===== config.mk =====
export PLATFORM = ihp-sg13g2
export DESIGN_NAME = pipeline_sequencer
export DESIGN_NICKNAME = d
export VERILOG_FILES = /design/src/rtl/pipe_ctrl_pkg.sv /design/src/rtl/hazard_detect.sv /design/src/rtl/pipeline_sequencer.sv
export SDC_FILE = /design/constraint.sdc
export NUM_CORES = 1
export LEC_CHECK = 0
export BUFFER_PORTS_ARGS = -buffer_cell sg13g2_buf_2
export CAP_MARGIN = 20
export CORE_ASPECT_RATIO = 0.9
export CORE_MARGIN = 24
export CORE_UTILIZATION = 35
export CTS_BUF_LIST = sg13g2_buf_4 sg13g2_buf_8
export DETAILED_ROUTE_END_ITERATION = 16
export PLACE_DENSITY_LB_ADDON = 0.05
export SYNTH_ARGS = -nofsm -noshare
export SYNTH_HDL_FRONTEND = slang
export SYNTH_HIERARCHICAL = 1
export SYNTH_SLANG_ARGS = --single-unit

===== constraint.sdc =====
create_clock -name clk -period 4.2 [get_ports clk]
set_input_delay 0 -clock clk [delete_from_list [all_inputs] [get_ports clk]]
set_output_delay 0 -clock clk [all_outputs]
set_load 0.1 [all_outputs]

===== src/rtl/pipe_ctrl_pkg.sv =====
// Shared control definitions for the pipeline sequencer.
// FSM state encoding, drain depth default and the zero register id.
package pipe_ctrl_pkg;

    typedef enum logic [2:0] {
        IDLE  = 3'd0,
        RUN   = 3'd1,
        PAUSE = 3'd2,
        STEP  = 3'd3,
        DRAIN = 3'd4,
        DONE  = 3'd5
    } state_t;

    localparam int N_DRAIN_DEF = 4;

    localparam logic [4:0] REG_ZERO = 5'd0;

endpackage


===== src/rtl/hazard_detect.sv =====
// Load-use hazard detector: a load in EX writing a register read in ID.
// Loads targeting the zero register never create a dependency.
module hazard_detect
    import pipe_ctrl_pkg::*;
#(
    parameter int NB_ADDR = 5
) (
    input  logic [NB_ADDR-1:0] id_rs_i,
    input  logic [NB_ADDR-1:0] id_rt_i,
    input  logic [NB_ADDR-1:0] ex_rt_i,
    input  logic               ex_mem_read_i,
    output logic               load_use_o
);

    logic rt_nonzero;
    logic rt_match;

    assign rt_nonzero = (ex_rt_i != NB_ADDR'(REG_ZERO));
    assign rt_match   = (ex_rt_i == id_rs_i) || (ex_rt_i == id_rt_i);
    assign load_use_o = ex_mem_read_i && rt_nonzero && rt_match;

endmodule


===== src/rtl/pipeline_sequencer.sv =====
// Run/step/halt and hazard controller for the 5-stage pipeline.
// Only the FSM, drain counter and statistics counters are clocked.
module pipeline_sequencer
    import pipe_ctrl_pkg::*;
#(
    parameter int NB_ADDR = 5,
    parameter int NB_CNT  = 32,
    parameter int N_DRAIN = N_DRAIN_DEF
) (
    input  logic               clk,
    input  logic               i_rst,
    input  logic               i_mode_cont,
    input  logic               i_start,
    input  logic               i_step,
    input  logic               i_stop_id,
    input  logic               i_jump_id,
    input  logic [NB_ADDR-1:0] i_id_rs,
    input  logic [NB_ADDR-1:0] i_id_rt,
    input  logic [NB_ADDR-1:0] i_ex_rt,
    input  logic               i_ex_memRead,
    output logic               o_pc_en,
    output logic               o_if_id_en,
    output logic               o_if_id_flush,
    output logic               o_id_stall,
    output logic               o_pipe_halt,
    output logic               o_done,
    output logic [2:0]         o_state,
    output logic [NB_CNT-1:0]  o_cycle_cnt,
    output logic [NB_CNT-1:0]  o_stall_cnt
);

    localparam int NB_DRN = (N_DRAIN > 1) ? $clog2(N_DRAIN) : 1;

    state_t              state_q, state_d;
    logic [NB_DRN-1:0]   drn_q, drn_d;
    logic [NB_CNT-1:0]   cyc_q, cyc_d;
    logic [NB_CNT-1:0]   stl_q, stl_d;
    logic                haz;
    logic                adv;
    logic                load_use;

    hazard_detect #(
        .NB_ADDR (NB_ADDR)
    ) u_hazard (
        .id_rs_i       (i_id_rs),
        .id_rt_i       (i_id_rt),
        .ex_rt_i       (i_ex_rt),
        .ex_mem_read_i (i_ex_memRead),
        .load_use_o    (haz)
    );

    assign adv      = (state_q == RUN) || (state_q == STEP) ||
                      (state_q == DRAIN);
    assign load_use = adv && (state_q != DRAIN) && haz;

    always_comb begin
        state_d       = state_q;
        drn_d         = drn_q;
        o_pc_en       = 1'b0;
        o_if_id_en    = 1'b0;
        o_if_id_flush = 1'b0;
        o_id_stall    = 1'b0;
        o_pipe_halt   = 1'b1;
        o_done        = 1'b0;
        unique case (state_q)
            IDLE: begin
                if (i_start)
                    state_d = i_mode_cont ? RUN : STEP;
                else if (i_step)
                    state_d = STEP;
            end
            RUN, STEP: begin
                o_pipe_halt = 1'b0;
                if (i_stop_id) begin
                    // HALT in ID: keep stages moving, kill the trailing fetch
                    o_if_id_en    = 1'b1;
                    o_if_id_flush = 1'b1;
                    o_id_stall    = 1'b1;
                    state_d       = DRAIN;
                    drn_d         = NB_DRN'(N_DRAIN - 1);
                end else begin
                    if (load_use) begin
                        o_id_stall = 1'b1;
                    end else begin
                        o_pc_en       = 1'b1;
                        o_if_id_en    = 1'b1;
                        o_if_id_flush = i_jump_id;
                    end
                    if (state_q == STEP)
                        state_d = PAUSE;
                end
            end
            PAUSE: begin
                if (i_step)
                    state_d = STEP;
            end
            DRAIN: begin
                o_pipe_halt   = 1'b0;
                o_if_id_en    = 1'b1;
                o_if_id_flush = 1'b1;
                o_id_stall    = 1'b1;
                if (drn_q == '0)
                    state_d = DONE;
                else
                    drn_d = drn_q - NB_DRN'(1);
            end
            DONE: begin
                o_done = 1'b1;
            end
            default: begin
                state_d = IDLE;
            end
        endcase
    end

    always_comb begin
        cyc_d = cyc_q;
        stl_d = stl_q;
        if (adv && !(&cyc_q))
            cyc_d = cyc_q + NB_CNT'(1);
        if (load_use && !(&stl_q))
            stl_d = stl_q + NB_CNT'(1);
    end

    always_ff @(posedge clk or posedge i_rst) begin
        if (i_rst) begin
            state_q <= IDLE;
            drn_q   <= '0;
            cyc_q   <= '0;
            stl_q   <= '0;
        end else begin
            state_q <= state_d;
            drn_q   <= drn_d;
            cyc_q   <= cyc_d;
            stl_q   <= stl_d;
        end
    end

    assign o_state     = state_q;
    assign o_cycle_cnt = cyc_q;
    assign o_stall_cnt = stl_q;

endmodule


===== ihp-sg13g2_excerpts/config.mk =====
# From ihp-sg13g2/config.mk (excerpt)
# The design's config.mk overrides what is set with ?=.
export DONT_USE_CELLS += \
sg13g2_lgcp_1 \
sg13g2_sighold \
sg13g2_slgcp_1 \
sg13g2_dfrbp_2
export IO_PLACER_V ?= Metal2
export IO_PLACER_H ?= Metal3
export MIN_ROUTING_LAYER    ?= Metal2
export MAX_ROUTING_LAYER    ?= Metal5

===== ihp-sg13g2_excerpts/tech.lef =====
# From ihp-sg13g2/lef/sg13g2_tech.lef (excerpt)
LAYER Metal2
  TYPE ROUTING ;
  DIRECTION VERTICAL ;
  PITCH 0.48 ;
  WIDTH 0.20 ;
END Metal2
LAYER Metal3
  TYPE ROUTING ;
  DIRECTION HORIZONTAL ;
  PITCH 0.42 ;
  WIDTH 0.20 ;
END Metal3
LAYER Metal4
  TYPE ROUTING ;
  DIRECTION VERTICAL ;
  PITCH 0.48 ;
  WIDTH 0.20 ;
END Metal4
LAYER Metal5
  TYPE ROUTING ;
  DIRECTION HORIZONTAL ;
  PITCH 0.42 ;
  WIDTH 0.20 ;
END Metal5
# From ihp-sg13g2/lef/sg13g2_stdcell.lef (excerpt)
SITE CoreSite
  CLASS CORE ;
  SIZE 0.48 BY 3.78 ;
END CoreSite

===== ihp-sg13g2_excerpts/setRC.tcl =====
# From ihp-sg13g2/setRC.tcl (excerpt)
# Resistance in kohm and capacitance in pF, per um of wire. Final timing uses extracted values instead.
set_layer_rc -layer Metal2 -resistance 2.53519E-03 -capacitance 1.69121E-04
set_layer_rc -layer Metal3 -resistance 1.54329E-03 -capacitance 1.82832E-04
set_layer_rc -layer Metal4 -resistance 6.31424E-04 -capacitance 1.66454E-04
set_layer_rc -layer Metal5 -resistance 6.84051E-04 -capacitance 8.57431E-05
set_wire_rc -signal -resistance 2.07259E-03 -capacitance 1.73072E-04
set_wire_rc -clock -resistance 2.48603E-03 -capacitance 1.44812E-04

===== ihp-sg13g2_excerpts/cells.lib =====
/* An excerpt, not the whole library; the values are those that the flow read. Cells: for some kinds
   of gate, the type with the most total area after synthesis. Some cells of the worst setup path
   after synthesis are included. Some of that path's arcs have their delay table, in full. Further
   tables are examples, with their first few index points only. Everything else is left out. */
/* ihp-sg13g2/lib/sg13g2_stdcell_typ_1p20V_25C.lib */
library (sg13g2_stdcell_typ_1p20V_25C) {
  delay_model : table_lookup;
  capacitive_load_unit (1,pf);
  leakage_power_unit : "1pW";
  time_unit : "1ns";
  voltage_unit : "1V";
  nom_temperature : 25;
  nom_voltage : 1.2;
  operating_conditions (sg13g2_stdcell_typ_1p20V_25C) {
    process : 1;
    temperature : 25;
    voltage : 1.2;
  }
  lu_table_template (TIMING_DELAY_7x7ds1) {
    variable_1 : input_net_transition;
    variable_2 : total_output_net_capacitance;
  }
  power_lut_template (passive_POWER_7x1ds1) {
    variable_1 : input_transition_time;
  }
  cell (sg13g2_buf_4) {
    area : 14.5152;
    pin (X) {
      direction : "output";
      function : "A";
      timing () {
        related_pin : "A";
        timing_sense : positive_unate;
        timing_type : combinational;
        cell_rise (TIMING_DELAY_7x7ds1) {
          index_1 ("0.0186, 0.0966, 0.174, 0.3294, 0.6408, 1.263, 2.5074");
          index_2 ("0.001, 0.0936, 0.156, 0.2592, 0.432, 0.72, 1.2");
          values ( \
            "0.0708627, 0.146472, 0.190494, 0.262318, 0.382614, 0.582578, 0.915767", \
            "0.112562, 0.189354, 0.233147, 0.305124, 0.425221, 0.625319, 0.958699", \
            "0.142069, 0.221334, 0.264958, 0.336668, 0.456993, 0.657009, 0.989728", \
            "0.186016, 0.270647, 0.313167, 0.384914, 0.504516, 0.704125, 1.03711", \
            "0.250398, 0.343617, 0.387176, 0.458528, 0.576566, 0.774763, 1.10751", \
            "0.343592, 0.452729, 0.497676, 0.567669, 0.685707, 0.882699, 1.21466", \
            "0.476174, 0.609273, 0.659483, 0.731131, 0.84833, 1.04444, 1.3752" \
          );
        }
      }
    }
    pin (A) {
      direction : "input";
      capacitance : 0.00370215;
    }
  }
  cell (sg13g2_dfrbpq_1) {
    area : 48.9888;
    cell_leakage_power : 510.516;
    pin (Q) {
      direction : "output";
      function : "IQ";
    }
    pin (CLK) {
      direction : "input";
      capacitance : 0.00276968;
      internal_power () {
        rise_power (passive_POWER_7x1ds1) {
          index_1 ("0.0186, 0.0966");
          values ( \
            "0.0110468, 0.0106605" \
          );
        }
      }
    }
    pin (D) {
      direction : "input";
      capacitance : 0.00141962;
    }
    pin (RESET_B) {
      direction : "input";
      capacitance : 0.00508666;
    }
    ff (IQ,IQN) {
      clear : "RESET_B'";
      clocked_on : "CLK";
      next_state : "D";
    }
  }
  cell (sg13g2_nand3_1) {
    area : 9.072;
    pin (Y) {
      direction : "output";
      function : "!(A*B*C)";
      timing () {
        related_pin : "C";
        timing_sense : negative_unate;
        timing_type : combinational;
        cell_fall (TIMING_DELAY_7x7ds1) {
          index_1 ("0.0186, 0.0966, 0.174, 0.3294, 0.6408, 1.263, 2.5074");
          index_2 ("0.001, 0.0234, 0.039, 0.0648, 0.108, 0.18, 0.3");
          values ( \
            "0.0571511, 0.192513, 0.285443, 0.439264, 0.696317, 1.12471, 1.839", \
            "0.0828929, 0.223763, 0.317191, 0.471129, 0.728545, 1.15743, 1.87152", \
            "0.099889, 0.250183, 0.344842, 0.499122, 0.756678, 1.18554, 1.8998", \
            "0.123249, 0.295429, 0.395541, 0.55316, 0.811579, 1.24064, 1.95658", \
            "0.153729, 0.37037, 0.482429, 0.65214, 0.919915, 1.35218, 2.06685", \
            "0.191117, 0.4857, 0.621321, 0.817591, 1.11162, 1.56554, 2.29138", \
            "0.248953, 0.650458, 0.832689, 1.07665, 1.42319, 1.93123, 2.70611" \
          );
        }
      }
    }
    pin (A) {
      direction : "input";
      capacitance : 0.00287977;
    }
    pin (B) {
      direction : "input";
      capacitance : 0.00300949;
    }
    pin (C) {
      direction : "input";
      capacitance : 0.00297917;
    }
  }
  cell (sg13g2_nand4_1) {
    area : 10.8864;
    cell_leakage_power : 91.5718;
    pin (Y) {
      direction : "output";
      function : "!(A*B*C*D)";
    }
    pin (A) {
      direction : "input";
      capacitance : 0.00287103;
    }
    pin (B) {
      direction : "input";
      capacitance : 0.00301034;
    }
    pin (C) {
      direction : "input";
      capacitance : 0.00302907;
    }
    pin (D) {
      direction : "input";
      capacitance : 0.00299934;
    }
  }
  cell (sg13g2_nor2b_1) {
    area : 9.072;
    pin (Y) {
      direction : "output";
      function : "!(A+!B_N)";
      timing () {
        related_pin : "B_N";
        timing_sense : positive_unate;
        timing_type : combinational;
        cell_rise (TIMING_DELAY_7x7ds1) {
          index_1 ("0.0186, 0.0966, 0.174, 0.3294, 0.6408, 1.263, 2.5074");
          index_2 ("0.001, 0.0234, 0.039, 0.0648, 0.108, 0.18, 0.3");
          values ( \
            "0.0718906, 0.203199, 0.292994, 0.441362, 0.689935, 1.10338, 1.79305", \
            "0.105429, 0.236985, 0.327056, 0.475574, 0.724119, 1.13847, 1.82787", \
            "0.126989, 0.258726, 0.348764, 0.49739, 0.746092, 1.15988, 1.85035", \
            "0.15766, 0.290193, 0.380441, 0.529099, 0.777586, 1.19165, 1.88131", \
            "0.199678, 0.335331, 0.425212, 0.574097, 0.822785, 1.23694, 1.92687", \
            "0.257633, 0.399417, 0.489182, 0.638048, 0.887326, 1.3009, 1.99071", \
            "0.33249, 0.488753, 0.578974, 0.728364, 0.977157, 1.39116, 2.08124" \
          );
        }
      }
    }
    pin (A) {
      direction : "input";
      capacitance : 0.00292348;
    }
    pin (B_N) {
      direction : "input";
      capacitance : 0.00226593;
    }
  }
  cell (sg13g2_xnor2_1) {
    area : 14.5152;
    cell_leakage_power : 194.767;
    pin (Y) {
      direction : "output";
      function : "!(A^B)";
    }
    pin (A) {
      direction : "input";
      capacitance : 0.00562179;
    }
    pin (B) {
      direction : "input";
      capacitance : 0.00508831;
    }
  }
}

=== Use of the excerpt's cells after synthesis ===
{| class="wikitable"
|+ Cells by type
! cell !! number !! area of all instances (µm²)
|-
| dfrbpq_1 || 69 || 3380.2
|-
| xnor2_1 || 35 || 508.0
|-
| nand4_1 || 26 || 283.0
|-
| nand3_1 || 24 || 217.7
|-
| nor2b_1 || 3 || 27.2
|-
| buf_4 || 1 || 14.5
|-
| types not in the excerpt (24) || 204 || 1993.9
|-
| total || 362 || 6424.7
|}

=== Slew, load and delay along the worst setup path after synthesis ===
Ideal clock, no wire load.

* Path type: register to register
* Clock arrival at the launching flip-flop: 0.0000 ns

{| class="wikitable"
|+ Arcs
! cell !! pins !! edges !! slew at the input (ns) !! fanout !! load (pF) !! cell delay (ns)
|-
| dfrbpq_1 || CLK to Q || rise to rise || 0.0000 || 2 || 0.1087 || 0.4492
|-
| buf_8 || A to X || rise to rise || 0.4451 || 10 || 0.0298 || 0.1850
|-
| nor2b_1 || B_N to Y || rise to rise || 0.0465 || 3 || 0.0085 || 0.1281
|-
| a21o_1 || B1 to X || rise to rise || 0.1379 || 1 || 0.0039 || 0.1071
|-
| buf_4 || A to X || rise to rise || 0.0435 || 8 || 0.0238 || 0.1028
|-
| inv_1 || A to Y || rise to fall || 0.0416 || 5 || 0.1122 || 0.2829
|-
| nor3_1 || A to Y || fall to rise || 0.3410 || 4 || 0.0124 || 0.2552
|-
| nand3_1 || C to Y || rise to fall || 0.2125 || 1 || 0.0051 || 0.1339
|-
| xnor2_1 || B to Y || fall to fall || 0.1366 || 1 || 0.0014 || 0.1165
|}

* Data arrival time: 1.7608 ns
* Required time: 4.0609 ns
* Path slack: 2.3001 ns

==> results.json <==
{
  "p_per_area_mw_per_mm2": 244,
  "dieWidth_um": 191,
  "cp_data_required_time_ns": 4.30,
  "synthesis.nets": 385,
  "leading_cell_type_in_the_layout_fill_and_taps_excluded": "sg13g2_buf_2",
  "ctsRootBufferMaster": "sg13g2_buf_8",
  "via_per_inst": 5.85,
  "total_global_routing_track_utilization": 0.0560,
  "die-area_sq_mm": 0.0337,
  "max_slew_margin": 0.866,
  "worst_ir_drop_vdd_uv": 3280,
  "post_dp_cell_area_sq_mm": 0.00728,
  "cp-end-kind": "flip-flop",
  "ctsLongestPathBuffers": 2,
  "grt_max_usage_layer": "Metal2",
  "worst_path_largest_cell_delay_ns": 0.32,
  "postRouteWirelength_um": 13400,
  "fin_hold_ws_ns": 0.0486,
  "grt_pass1_vias": 3177,
  "timing.final.crit_period_ns": 1.57,
  "run_status": "complete, but fails checks",
  "cts_buffers": 17,
  "post-route-period-util": 0.375,
  "groute.layer.metal4.usage": 0,
  "synth-seq-cells": 69,
  "cts_post_setup_buffers_inserted": 0,
  "finish.instance_area_sq_mm": 0.00776,
  "post_synth_instance_area_sq_mm": 0.00642,
  "yosysWarnings": 4,
  "setup_viol": 0,
  "post_synthesis_cell_type_with_the_largest_combined_area": "sg13g2_dfrbpq_1",
  "buffer_ports.inserted": 95,
  "grt_setup_unrepaired": "no",
  "design.core.area_sq_mm": 0.0178,
  "wl_per_cell_um": 27.4,
  "cts_tree": "built",
  "layout.cells.most_common_list": "sg13g2_buf_2 (95), sg13g2_dfrbpq_1 (69), sg13g2_inv_1 (38)",
  "post_cts_resize_count": 0,
  "grt_antenna_before_repair": 0,
  "ys_seq_area_frac": 0.526,
  "max_fanout_violation_count": 1,
  "use_metal2": 0.141,
  "floorplan.rows": 33,
  "crit_chain": "buf_1 -> nor2_1 -> a21o_1 -> nand3_1 -> nor4_1 -> xor2_1",
  "routabilityCongestion": 0.507,
  "synth_area_leaders": "sg13g2_dfrbpq_1 (53%), sg13g2_xnor2_1 (7.9%), sg13g2_xor2_1 (5.2%)",
  "master_of_the_slowest_instance_on_the_critical_path": "sg13g2_nand3_1",
  "critical_path_arrival_ns": 1.67,
  "dp.final_hpwl_um": 10700,
  "final_util": 0.436,
  "synth_xor_area_frac": 0.131,
  "grt_max_degree": 17,
  "synth.lib_cells_used.distinct": 30,
  "holdCritPathClass": "in -> async",
  "antenna_cells": 0,
  "grt_overflow_total": 0,
  "syn_to_final_growth_pct": 20.8,
  "total_count_of_max_transition_violations_in_the_final_report": 0,
  "clock_transition_at_the_register_clock_pins_on_the_worst_setup_and_hold_paths_after_cts_ns": 0.03,
  "htreeDepth": 4,
  "critPathMaxFanout": 8,
  "synth-compound-area-share": 0.0483,
  "netlist.area_leader.share": 0.526,
  "clkLatencyLatePin_ns": 0.22,
  "post_synth_mux_area_share": 0.0113,
  "cp-start-kind": "flip-flop",
  "tightestPinTransition_ns": 0.335,
  "n_fill_cell": 1095,
  "power_leakage_nw": 660,
  "maxCapViolations": 0,
  "timing.setup.critical_path_class": "reg -> reg",
  "use_metal3": 0.0891,
  "nNetsFinal": 505,
  "worstRegToRegCells": 6,
  "initialDrtViolationCount": 85,
  "grt_first_pass_wirelength_um": 21300,
  "clock.fmax_mhz": 636,
  "synth_comb_area_leader": "simple AND/OR/NAND/NOR gates",
  "vias": 2873,
  "drive_above_1_share": 0.240,
  "top_ports": 96,
  "drt_first_pass_iters": 4,
  "post_synthesis_mean_instance_area_sq_um": 17.7,
  "start_util": 0.361,
  "route.antenna.remaining_nets": 0,
  "ctsHoldBuffers": 1,
  "final.setup_skew_ns": 0.00620,
  "totalNegativeSetupSlack_ns": 0,
  "postSynthCellCount": 362,
  "postSynth.topFlopCell": "sg13g2_dfrbpq_1",
  "synth-simple-area-share": 0.246,
  "drc": 0,
  "final-hold-violation-count": 0,
  "violations": "fanout limit",
  "die_h_um": 177,
  "cts_sinks": 69,
  "floorplan.tapcells": 0
}
## cell families after synthesis
logic type             Yosys count
flip-flops                      69
XOR/XNOR                        58
buffers and inverters           34
AND/OR/NAND/NOR                166
multiplexers                     4
AO/OA/AOI/OAI                   31
## final timing paths
kind | from | to | slack, ns
setup / recovery | o_state[0]$_DFFE_PP0P_ | o_cycle_cnt[26]$_DFFE_PP0P_ | 2.63
hold / removal | i_rst | o_cycle_cnt[27]$_DFFE_PP0P_ | 0.05
setup reg to reg | o_state[0]$_DFFE_PP0P_ | o_cycle_cnt[26]$_DFFE_PP0P_ | 2.63
hold reg to reg | o_cycle_cnt[26]$_DFFE_PP0P_ | o_cycle_cnt[26]$_DFFE_PP0P_ | 0.29
max in group asynchronous | i_rst | o_cycle_cnt[6]$_DFFE_PP0P_ | 3.38
min in group clk | i_mode_cont | o_state[1]$_DFFE_PP0P_ | 0.05
## registers in the layout (all words and copies together) (netlist names)
name         flops
o_cycle_cnt     32
o_stall_cnt     32
o_state          3
drn_q            2
## metrics by stage
stage	setup slack (ns)	std cells	total power, mW
after floorplan	2.30	362	1.33
after global placement	2.54	462	1.41
after detailed placement	2.44	462	1.41
after CTS	2.56	491	1.91
after global routing	2.40	491	1.96
final	2.63	491	1.89
## critical path: cells and delay by family, from the launching register on
family,cells,cell delay (ns)
compound gates,1,0.25
simple gates,3,0.71
buf+inv,1,0.14
xor+xnor,1,0.14
flops,1,0.21
## power breakdown
part / switching (mW) / internal [mW]
Sequential: 0.0359 / 0.950
Clock: 0.190 / 0.302
Combinational: 0.325 / 0.0871
Total: 0.551 / 1.34
## routing by layer
metal,vias to the layer above,wire [um]
Metal2,1294,7650
Metal1,1569,-
Metal5,-,0
Metal4,0,28
Metal3,10,5760
## cell usage after synthesis, types with 10 or more instances
master           instances
sg13g2_xor2_1           23
sg13g2_nand3_1          24
sg13g2_dfrbpq_1         69
sg13g2_inv_1            27
sg13g2_nor4_1           11
sg13g2_a21oi_1          12
sg13g2_o21ai_1          10
sg13g2_nor3_1           24
sg13g2_nor2_1           23
sg13g2_xnor2_1          35
sg13g2_nand2_1          27
sg13g2_nand4_1          26
## final cells by class
cell class              instances  area [sq um]  area share
inverters                      27           147      0.0189
clock inverters                11          59.9     0.00772
multi-input cells             259          2810       0.362
repair buffers                108           965       0.124
clock buffers                  17           401      0.0517
flip-flops and latches         69          3380       0.436
(Power assumes the default switching activity.)
